<file path="src/rtl/fp_accum_ctrl.sv">
// fp_accum_ctrl: sequences the shared fp_adder to reduce a word stream into one sum.
// Define FP_ACC_ERR_STOP_EN to freeze the accumulator at the first adder exception.
module fp_accum_ctrl #(
  parameter int W = 39,
  parameter int CNT_W = 16
) (
  input  logic             clk,
  input  logic             reset,
  input  logic             start,
  input  logic [CNT_W-1:0] len,
  input  logic             in_valid,
  input  logic [W-1:0]     in_data,
  output logic             in_ready,
  output logic [W-1:0]     add_a,
  output logic [W-1:0]     add_b,
  input  logic [W-1:0]     add_sum,
  input  logic             add_khara,
  output logic             out_valid,
  output logic [W-1:0]     out_data,
  output logic             out_err,
  input  logic             out_ready,
  output logic             busy
);
  typedef enum logic [1:0] {IDLE, LOAD, ADD, DONE} state_t;
  state_t state, state_n;
  logic [W-1:0] acc, acc_n, op_a, op_b;
  logic [CNT_W-1:0] remain;
  logic err;
`ifdef FP_ACC_ERR_STOP_EN
  assign acc_n = (err || add_khara) ? acc : add_sum;
`else
  assign acc_n = add_sum;
`endif
  always_comb begin
    state_n = state;
    case (state)
      IDLE: state_n = start ? (len == '0 ? DONE : LOAD) : IDLE;
      LOAD: state_n = in_valid ? ADD : LOAD;
      ADD:  state_n = remain == CNT_W'(1) ? DONE : LOAD;
      DONE: state_n = out_ready ? IDLE : DONE;
      default: state_n = IDLE;
    endcase
  end
  assign in_ready  = state == LOAD;
  assign out_valid = state == DONE;
  assign busy      = state != IDLE;
  // result is only presented in DONE; zero otherwise
  assign out_data  = out_valid ? acc : '0;
  assign out_err   = out_valid & err;
  assign add_a     = op_a;
  assign add_b     = op_b;
  always_ff @(posedge clk) begin
    if (reset) begin
      state  <= IDLE;
      acc    <= '0;
      op_a   <= '0;
      op_b   <= '0;
      remain <= '0;
      err    <= 1'b0;
    end else begin
      state <= state_n;
      if (state == IDLE && start) begin
        acc    <= '0;
        err    <= 1'b0;
        remain <= len;
      end
      if (state == LOAD && in_valid) begin
        op_a <= acc;
        op_b <= in_data;
      end
      if (state == ADD) begin
        acc    <= acc_n;
        err    <= err | add_khara;
        remain <= remain - CNT_W'(1);
      end
    end
  end
endmodule

</file>
<file path="config.mk">
export PLATFORM = asap7
export DESIGN_NAME = fp_accum_ctrl
export DESIGN_NICKNAME = d
export VERILOG_FILES = /design/src/rtl/fp_accum_ctrl.sv
export SDC_FILE = /design/constraint.sdc
export NUM_CORES = 1
export LEC_CHECK = 0
export BUFFER_PORTS_ARGS = -buffer_cell BUFx2_ASAP7_75t_R
export CELL_PAD_IN_SITES_DETAIL_PLACEMENT = 1
export CELL_PAD_IN_SITES_GLOBAL_PLACEMENT = 2
export CORE_MARGIN = 1
export CORE_UTILIZATION = 29
export CORNER = TC
export CTS_CLUSTER_DIAMETER = 8
export DETAILED_ROUTE_END_ITERATION = 10
export GPL_ROUTABILITY_DRIVEN = 0
export GPL_TIMING_DRIVEN = 0
export PLACE_DENSITY_LB_ADDON = 0.1
export SLEW_MARGIN = 5
export SYNTH_ARGS = -nofsm -noshare
export SYNTH_HDL_FRONTEND = slang
export SYNTH_SLANG_ARGS = --single-unit
</file>
<file path="constraint.sdc">
# times in ps, capacitances in fF
create_clock -name clk -period 211 [get_ports clk]
set_input_delay 42.2 -clock clk [delete_from_list [all_inputs] [get_ports clk]]
set_output_delay 42.2 -clock clk [all_outputs]
set_load 1 [all_outputs]
</file>
==> results of run 1 <==
-- critical path, delay by kind of cell (launching register included) --
family / cells / cell delay, ps
buffers and inverters: 3 / 63
and+or+nand+nor: 2 / 48
DFF: 1 / 61
-- layer usage --
metal / vias to the layer above / track usage / wire (um)
M7: - / 0 / 0
M6: 0 / 0 / 0
M5: 0 / 0.02622 / 126
M4: 127 / 0.03144 / 248
M3: 442 / 0.1720 / 1412
M2: 4390 / 0.1903 / 1185
M1: 3187 / - / -
-- kinds of logic (layout without fill, tap and decap cells) --
| family | count (synthesis) | in the layout | share of synthesized area |
|---|---|---|---|
| buf+inv | 150 | 582 | 0.1009 |
| simple gates | 245 | 245 | 0.2413 |
| flops | 136 | 136 | 0.4335 |
| compound gates | 171 | 171 | 0.2244 |
-- cell usage after synthesis (all sizes together), types with 9 or more instances --
| master | number | share of area |
|---|---|---|
| INV | 92 | 0.044 |
| DFFHQN | 136 | 0.43 |
| OR2 | 41 | 0.039 |
| AO21 | 9 | 0.0086 |
| BUF | 58 | 0.057 |
| OA211 | 81 | 0.10 |
| OA21 | 13 | 0.015 |
| OR3 | 45 | 0.043 |
| AND4 | 9 | 0.010 |
| AOI21 | 43 | 0.055 |
| NOR2 | 42 | 0.040 |
| NAND2 | 81 | 0.077 |
| AOI211 | 9 | 0.017 |
-- flip-flops by register name (all words and copies together) (netlist names) --
signal,flops
add_b,39
acc,39
state,2
add_a,39
remain,16
err,1
-- layout make-up --
cell class | count | area, sq um
Clock buffer | 22 | 5.001
Clock inverter | 9 | 1.079
Fill cell | 2044 | 163.2
Timing Repair Buffer | 404 | 37.08
Sequential cell | 136 | 39.66
Buffer | 55 | 10.06
Tap cell | 130 | 3.791
Inverter | 92 | 4.228
Multi-Input combinational cell | 416 | 46.79
-- what timing repair did --
item	CTS	global route
gates resized for setup	64	216
setup buffers	18	54
hold buffers	88	2
endpoints found under the hold margin	48	2
endpoints found under the setup margin	253	257
gates cloned	1	22
pin swaps	4	65
-- per-stage QoR --
stage	power [mW]	setup TNS (ps)
2_1_floorplan	1.084	-972.1
3_3_place_gp	1.191	-5400
3_5_place_dp	1.194	-5484
4_1_cts	2.103	-10332
5_1_grt	2.244	-12138
6_report	2.188	-10334
-- power groups by stage --
stage | sequential [mW] | combinational (mW) | clock, mW
floorplan | 0.872 | 0.213 | 0
global placement | 0.874 | 0.317 | 0
detailed placement | 0.875 | 0.319 | 0
CTS | 0.848 | 0.370 | 0.884
global route | 0.849 | 0.486 | 0.909
finish | 0.848 | 0.465 | 0.875
-- final timing paths --
kind         startpoint          end  slack, ps
max            state[1]  out_data[8]        -91
min          add_sum[0]       acc[0]          2
max reg2reg    state[0]   remain[13]        -73
min reg2reg   remain[3]    remain[3]         74
==> results.json, run 1 <==
{
  "cts_num_sinks": 136,
  "hold_viol_final": 0,
  "ys_async_sr_fraction": 0,
  "placed_area_sq_um": 116.2,
  "cap_violations": 0,
  "yosysUniqueCellTypes": 36,
  "grt_max_degree": 17,
  "crit_path_cell_trace": "OR2x6 > BUFx3 > BUFx12f > NOR2x1 > BUFx2",
  "hp-class": "primary input to register",
  "final-setup-viol-count": 200,
  "hold_depth": 4,
  "wl_per_cell_um": 2.350,
  "dp.cells": 1051,
  "period_share": 1.434,
  "critPathLaunchType": "register",
  "post-route-util": 0.4751,
  "worstSetupEndpointType": "primary output",
  "final_nets": 1222,
  "grt_use_total": 0.08611,
  "core_area_sq_um": 310.8,
  "design_area_sq_um": 147.7,
  "power_frac_comb": 0.213,
  "p_clk_frac": 0.400,
  "placementRows": 65,
  "grt_pass1_wl_mm": 4.218,
  "swShare": 0.2605,
  "dr.pass1.iters": 3,
  "ys_ff_latch": 136,
  "dp_hpwl_mm": 2.075,
  "mappedNetlistArea_sq_um": 91.49,
  "min_period_ps": 302.5,
  "slew_viol_final": 0,
  "worstSetupPathType": "register to primary output",
  "synthCells": 702,
  "setup_slack_ps": -91.49,
  "first_iter_violations": 131,
  "ys_seq_area_frac": 0.4335,
  "grt_pass1_vias": 8037,
  "die_h_um": 19.76,
  "worstSkewPairLatency_ps": 86,
  "p_int_mw": 1.618,
  "violations": "setup timing",
  "drive_gt1_frac": 0.6226,
  "synth_top_flop_cell": "DFFHQNx1",
  "rsz0062_at_grt": "true",
  "pwr_density_cell_nw_per_um2": 14820,
  "synth.avg_cell_area_sq_um": 0.1303,
  "numCtsBuffers": 17,
  "status": "finished, violations left",
  "final_cell_mix": "BUFx2 (224), BUFx3 (143), DFFHQNx1 (136), INVx1 (86), OA211x2 (81)",
  "path_clk_slew_ps": 16,
  "skew_ps": 6.696,
  "drc": 0,
  "crit_arrival_ps": 260,
  "synthesis.nets": 802,
  "fmax_mhz": 3306,
  "required_ps": 169,
  "pwr-share-seq": 0.388,
  "ant_nets": 0,
  "cp_slowest_cell": "DFFHQNx1",
  "io_pins": 221,
  "layout_commonest_cell": "BUFx2",
  "yosysWarnings": 1,
  "area_growth_pct": 61.42,
  "slew-limit-headroom": 0.7901,
  "layout.cells.non_filler": 1264,
  "start_util": 0.2943,
  "cts_root_buf": "BUFx4",
  "cts_tree": "done",
  "cts_buffer_depth": 2,
  "vias_per_cell": 6.445,
  "num_antenna_cells": 0,
  "grt_overflow": 0,
  "h-tree-depth": 4,
  "worstMarginPinSlew_ps": 67.15,
  "portBuffers": 219,
  "pre_cts_slack_ps": -50.55,
  "hold_ws_ps": 2.201,
  "dieArea_sq_um": 390.5,
  "vias": 8146,
  "drt_wl_total_mm": 2.971,
  "slowest_delay_ps": 61,
  "leakagePower_nw": 174.4,
  "r2r_cells": 9,
  "die_w_um": 19.76,
  "crit_fanout": 10,
  "p_sw_uw": 569.9,
  "max-vdd-ir-drop_v": 0.005450
}
Power figures use the tool's default switching activity.
==> inputs of run 2 (changes only) <==
--- a/config.mk
+++ b/config.mk
@@ -5,6 +5,7 @@
 export SDC_FILE = /design/constraint.sdc
 export NUM_CORES = 1
 export LEC_CHECK = 0
+export ABC_AREA = 1
 export BUFFER_PORTS_ARGS = -buffer_cell BUFx2_ASAP7_75t_R
 export CELL_PAD_IN_SITES_DETAIL_PLACEMENT = 1
 export CELL_PAD_IN_SITES_GLOBAL_PLACEMENT = 2
==> run 2 against run 1 <==
Effect of this change: the flow still finishes with violations (setup timing); maximum frequency fell by 2.5%; synthesized area up 0.78%; cell count grew 1.7%; largest power group unchanged; highest routed layer unchanged.
==> results.json, run 2 <==
{
  "status": "finished, violations left",
  "violations": "setup timing",
  "required_ps": 169,
  "yosysWarnings": 1,
  "placementRows": 65,
  "die_w_um": 19.83,
  "cap_violations": 0,
  "p_clk_frac": 0.402,
  "portBuffers": 220,
  "vias_per_cell": 6.457,
  "hp-class": "primary input to register",
  "synthCells": 738,
  "grt_max_degree": 17,
  "mappedNetlistArea_sq_um": 92.20,
  "slew_viol_final": 0,
  "synth_common_cells": "INVx1 (139), DFFHQNx1 (136), AND2x2 (81), OA211x2 (78), NAND2x1 (55)",
  "dr.pass1.iters": 3,
  "grt_pass1_vias": 8076,
  "ys_ff_latch": 136,
  "drive_gt1_frac": 0.5974,
  "dieArea_sq_um": 393.2,
  "grt_pass1_wl_mm": 4.255,
  "vias": 8297,
  "cpMostUsedCell": "BUFx6f",
  "synthTopCellsByArea": "DFFHQNx1 (43%), OA211x2 (9.9%), AND2x2 (7.7%)",
  "synth_top_flop_cell": "DFFHQNx1",
  "final_cell_mix": "BUFx2 (180), BUFx3 (158), INVx1 (137), DFFHQNx1 (134), OA211x2 (78)",
  "worstSetupPathType": "register to primary output",
  "yosysUniqueCellTypes": 32,
  "h-tree-depth": 4,
  "yosysMostFrequentCell": "INVx1",
  "numCtsBuffers": 17,
  "grt_use_total": 0.08801,
  "swShare": 0.2722,
  "rsz0062_at_grt": "true",
  "layout_commonest_cell": "BUFx2",
  "start_util": 0.2957,
  "design_area_sq_um": 147.1,
  "final_nets": 1242,
  "ys_seq_area_frac": 0.4301,
  "p_sw_uw": 606.1,
  "cts_num_sinks": 136,
  "ant_nets": 0,
  "crit_arrival_ps": 268,
  "worstSkewPairLatency_ps": 86,
  "drt_wl_total_mm": 3.010,
  "crit_fanout": 6,
  "num_antenna_cells": 0,
  "worstSetupEndpointType": "primary output",
  "power_frac_comb": 0.220,
  "cts_tree": "done",
  "critPathLaunchType": "register",
  "min_period_ps": 310.3,
  "die_h_um": 19.83,
  "layout.cells.non_filler": 1285,
  "critPathTopFamily": "buffers and inverters",
  "grt_overflow": 0,
  "hold_viol_final": 0,
  "synth.avg_cell_area_sq_um": 0.1249,
  "pwr-share-seq": 0.379,
  "first_iter_violations": 177,
  "synthesis.nets": 838,
  "leakagePower_nw": 178.2,
  "setup_slack_ps": -99.32,
  "period_share": 1.471,
  "p_int_mw": 1.620,
  "area_growth_pct": 59.57,
  "yosys.area.top_type_share": 0.4301,
  "dp.cells": 1088,
  "dp_hpwl_mm": 2.034,
  "skew_ps": 6.041,
  "pwr_density_cell_nw_per_um2": 15130,
  "fmax_mhz": 3223,
  "worst-path-buf-inv": 3,
  "final-setup-viol-count": 206,
  "cp_slowest_cell": "DFFHQNx2",
  "core_area_sq_um": 311.8,
  "placed_area_sq_um": 113.4,
  "ys_async_sr_fraction": 0,
  "power.total_mw": 2.227,
  "max-vdd-ir-drop_v": 0.005370,
  "worstMarginPinSlew_ps": 94.10,
  "slew-limit-headroom": 0.7060,
  "cts_buffer_depth": 2,
  "crit_path_cell_trace": "BUFx6f > NOR2x2 > BUFx6f > AND2x4 > BUFx6f",
  "wl_per_cell_um": 2.342,
  "cts_root_buf": "BUFx4",
  "yosysTopAreaCell": "DFFHQNx1",
  "slowest_delay_ps": 63,
  "drc": 0,
  "path_clk_slew_ps": 16,
  "io_pins": 221
}
-- run 2: changes by cell type after synthesis, moves of 29 or more --
cell / previous run / this run
OR4x1: 2 / 43
OR3x1: 44 / 4
INVx1: 91 / 139
AOI21x1: 43 / 14
AND2x2: 7 / 81
AO32x1: 5 / 40
OR2x2: 41 / 0
-- run 2: layout make-up --
class,count,area (sq um)
fillers,2114,164.7
multi-input cells,399,44.22
flip-flops and latches,136,39.69
repair buffers,386,38.51
plain buffers,57,7.567
inverters,144,6.590
clock buffers,22,4.913
well taps,130,3.791
clock inverters,10,1.750
repair inverters,1,0.1021
-- run 2: kinds of logic after synthesis --
kind of cell / count (synthesis) / share of synthesized area
and+or+nand+nor: 223 / 0.2282
buffers and inverters: 204 / 0.1233
AOI/OAI and AO/OA: 172 / 0.2130
DFF: 136 / 0.4301
xor gates and xnor gates: 3 / 0.005376
-- run 2: worst paths after layout --
path                                      to  slack (ps)        from  depth (start not counted)
worst max register to register     add_a[15]         -52    state[0]                          9
worst min register to register    remain[10]          70  remain[10]                          2
worst min-delay path              remain[13]           2     len[13]                          4
worst max-delay path            out_data[12]         -99    state[0]                          5
-- run 2: power groups by stage --
stage | Combinational, mW | Clock (mW) | Sequential [mW]
after global routing | 0.513 | 0.929 | 0.843
after detailed placement | 0.333 | 0 | 0.872
after floorplan | 0.230 | 0 | 0.869
after CTS | 0.431 | 0.906 | 0.843
after global placement | 0.333 | 0 | 0.872
final | 0.489 | 0.895 | 0.843
-- run 2: tightest hold or removal path, cell delays in order --
cell and delay, ps:
BUFx2 18, AO21x1 22, OAI21x1 9, AOI21x1 8
-- run 2: metrics by stage --
step / setup TNS [ps] / worst slack (ps) / hold slack, ps / utilization
4_1_cts: -9511 / -102.3 / 0.06645 / 0.4317
6_report: -9298 / -99.32 / 2.286 / 0.4719
2_1_floorplan: -1375 / -25.75 / 51.23 / -
3_3_place_gp: -6820 / -75.90 / 68.52 / 0.3637
5_1_grt: -11361 / -112.3 / 0.1969 / 0.4719
3_5_place_dp: -6943 / -76.40 / 69.04 / 0.3637
-- run 2: layer usage --
layer / up-vias / GRT usage / share of wire / wire length (um)
M1: 3273 / - / - / -
M3: 397 / 0.1687 / 0.46 / 1397
M2: 4494 / 0.1968 / 0.41 / 1241
M5: 0 / 0.02927 / 0.045 / 135
M4: 133 / 0.03606 / 0.078 / 235
M7: - / 0 / 0 / 0
M6: 0 / 0 / 0 / 0
-- run 2: repair_timing --
item,CTS,global route
pin swaps,31,33
endpoints found under the hold margin,49,3
gates resized for setup,198,178
endpoints found under the setup margin,257,257
cloned,11,16
setup buffers,52,39
hold buffers,51,3
==> inputs of run 3 (changes only) <==
--- a/config.mk
+++ b/config.mk
@@ -16,7 +16,9 @@
 export DETAILED_ROUTE_END_ITERATION = 10
 export GPL_ROUTABILITY_DRIVEN = 0
 export GPL_TIMING_DRIVEN = 0
+export HOLD_SLACK_MARGIN = 5.0
 export PLACE_DENSITY_LB_ADDON = 0.1
+export SETUP_SLACK_MARGIN = 5.0
 export SLEW_MARGIN = 5
 export SYNTH_ARGS = -nofsm -noshare
 export SYNTH_HDL_FRONTEND = slang
==> run 3 against run 2 <==
Effect of this change: the run still ends with setup timing unresolved; combinational power shrank 3%; largest power group unchanged; power grew 0.77%; critical endpoint is now out_data[18]; sequential power about the same; sequential cell count did not move; sequential share of layout area increased by 0.20 points; die area unchanged; critical path type unchanged; global-route usage rose by 0.33 points; clock-buffer cell count is the same.
==> results.json, run 3 (synthesis results as in run 2) <==
{
  "first_iter_violations": 112,
  "critPathTopFamily": "buffers and inverters",
  "numCtsBuffers": 17,
  "cts_num_sinks": 136,
  "drive_gt1_frac": 0.6010,
  "num_antenna_cells": 0,
  "cts_buffer_depth": 2,
  "hold_viol_final": 0,
  "path_clk_slew_ps": 17,
  "cap_violations": 0,
  "placementRows": 65,
  "worstSetupEndpointType": "primary output",
  "skew_ps": 6.318,
  "grt_use_total": 0.09135,
  "area_growth_pct": 58.40,
  "grt_max_degree": 17,
  "vias_per_cell": 6.285,
  "final-setup-viol-count": 223,
  "cp_slowest_cell": "DFFHQNx2",
  "grt_pass1_wl_mm": 4.386,
  "max-vdd-ir-drop_v": 0.005442,
  "slew_viol_final": 0,
  "crit_arrival_ps": 269,
  "die_w_um": 19.83,
  "dr.pass1.iters": 3,
  "h-tree-depth": 4,
  "vias": 8127,
  "dp_hpwl_mm": 2.027,
  "slowest_delay_ps": 64,
  "worstSkewPairLatency_ps": 86,
  "slew-limit-headroom": 0.7380,
  "hold_ws_ps": 7.404,
  "leakagePower_nw": 173.0,
  "pwr_density_cell_nw_per_um2": 15360,
  "grt_pass1_vias": 8076,
  "min_period_ps": 311.1,
  "setup_slack_ps": -100.1,
  "final_cell_mix": "BUFx2 (212), BUFx3 (146), INVx1 (134), DFFHQNx1 (134), OA211x2 (78)",
  "cpMostUsedCell": "BUFx6f",
  "worstMarginPinSlew_ps": 83.85,
  "die_h_um": 19.83,
  "drc": 0,
  "period_share": 1.474,
  "status": "finished, violations left",
  "cts_tree": "done",
  "critPathLaunchType": "register",
  "required_ps": 169,
  "violations": "setup timing",
  "finalSetupTns_ps": -9293,
  "fmax_mhz": 3214,
  "hp-class": "primary input to register",
  "core_area_sq_um": 311.8,
  "final_nets": 1250,
  "grt_overflow": 0,
  "fillers": 2090,
  "crit_path_cell_trace": "BUFx6f > NOR2x2 > BUFx6f > AND2x2 > BUFx3",
  "worstSetupPathType": "register to primary output",
  "worst-path-buf-inv": 3,
  "crit_fanout": 6,
  "cts_root_buf": "BUFx4",
  "ant_nets": 0,
  "drt_wl_total_mm": 2.978,
  "wl_per_cell_um": 2.303,
  "layout_commonest_cell": "BUFx2",
  "start_util": 0.2957,
  "rsz0062_at_grt": "true",
  "portBuffers": 220,
  "io_pins": 221,
  "dieArea_sq_um": 393.2
}
run 3: changes by cell type in the layout (fill, tap and decap cells not counted), moves of 4 or more:
| cell | change |
|---|---|
| INVx2 | +4 |
| BUFx6f | -5 |
| INVx5 | -5 |
| BUFx12f | -6 |
| BUFx2 | +32 |
| BUFx3 | -12 |
run 3: metal layers:
layer | up-vias | GRT usage | wire length, um
M1 | 3288 | - | -
M2 | 4319 | 0.1940 | 1210
M3 | 386 | 0.1864 | 1417
M4 | 134 | 0.03686 | 219
M5 | 0 | 0.02748 | 131
M6 | 0 | 0 | 0
M7 | - | 0 | 0
run 3: stage by stage:
step | worst slack [ps] | power (mW) | instances | instance area [sq um] | util
2_1_floorplan | -25.75 | 1.103 | 738 | 94.19 | -
5_1_grt | -113.4 | 2.300 | 1293 | 146.0 | 0.4684
6_report | -100.1 | 2.244 | 1293 | 146.0 | 0.4684
3_3_place_gp | -77.16 | 1.209 | 1088 | 114.0 | 0.3657
4_1_cts | -104.1 | 2.237 | 1252 | 140.9 | 0.4520
3_5_place_dp | -76.31 | 1.208 | 1088 | 114.0 | 0.3657
run 3: cell type report:
class	count	area (sq um)	share of cell area
Multi-Input combinational cell	399	44.10	0.3020
Sequential cell	136	39.69	0.2717
Timing Repair Buffer	395	37.65	0.2578
Buffer	57	7.392	0.05061
Inverter	144	6.576	0.04502
Clock buffer	22	5.001	0.03424
Tap cell	130	3.791	0.02596
Clock inverter	10	1.852	0.01268
run 3: path summary, 6_finish.rpt:
path,startpoint,to,slack (ps),depth (start not counted)
hold / removal,add_khara,err,7,4
hold reg to reg,remain[10],remain[10],69,2
setup / recovery,state[0],out_data[18],-100,5
setup reg to reg,state[0],add_a[4],-56,8
run 3: power by group:
part           switching, mW  internal (mW)
registers             0.0195          0.822
logic                  0.211          0.263
clock network          0.391          0.538
total                  0.621           1.62
run 3: worst reg2reg max path, stage delays in order, from the launching register on:
cell      delay (ps)
DFFHQNx2          64
BUFx3             30
INVx4             11
AND3x1            26
BUFx6f            25
BUFx12f           24
BUFx4             37
NAND2x2           10
OA211x2           35
run 3: repair_timing:
item / CTS / global route
resized for setup: 279 / 36
gates cloned: 20 / 1
hold endpoints to repair: 56 / 22
hold buffers: 60 / 22
setup buffers: 55 / 20
pin swaps: 26 / 2
setup endpoints to repair: 257 / 257
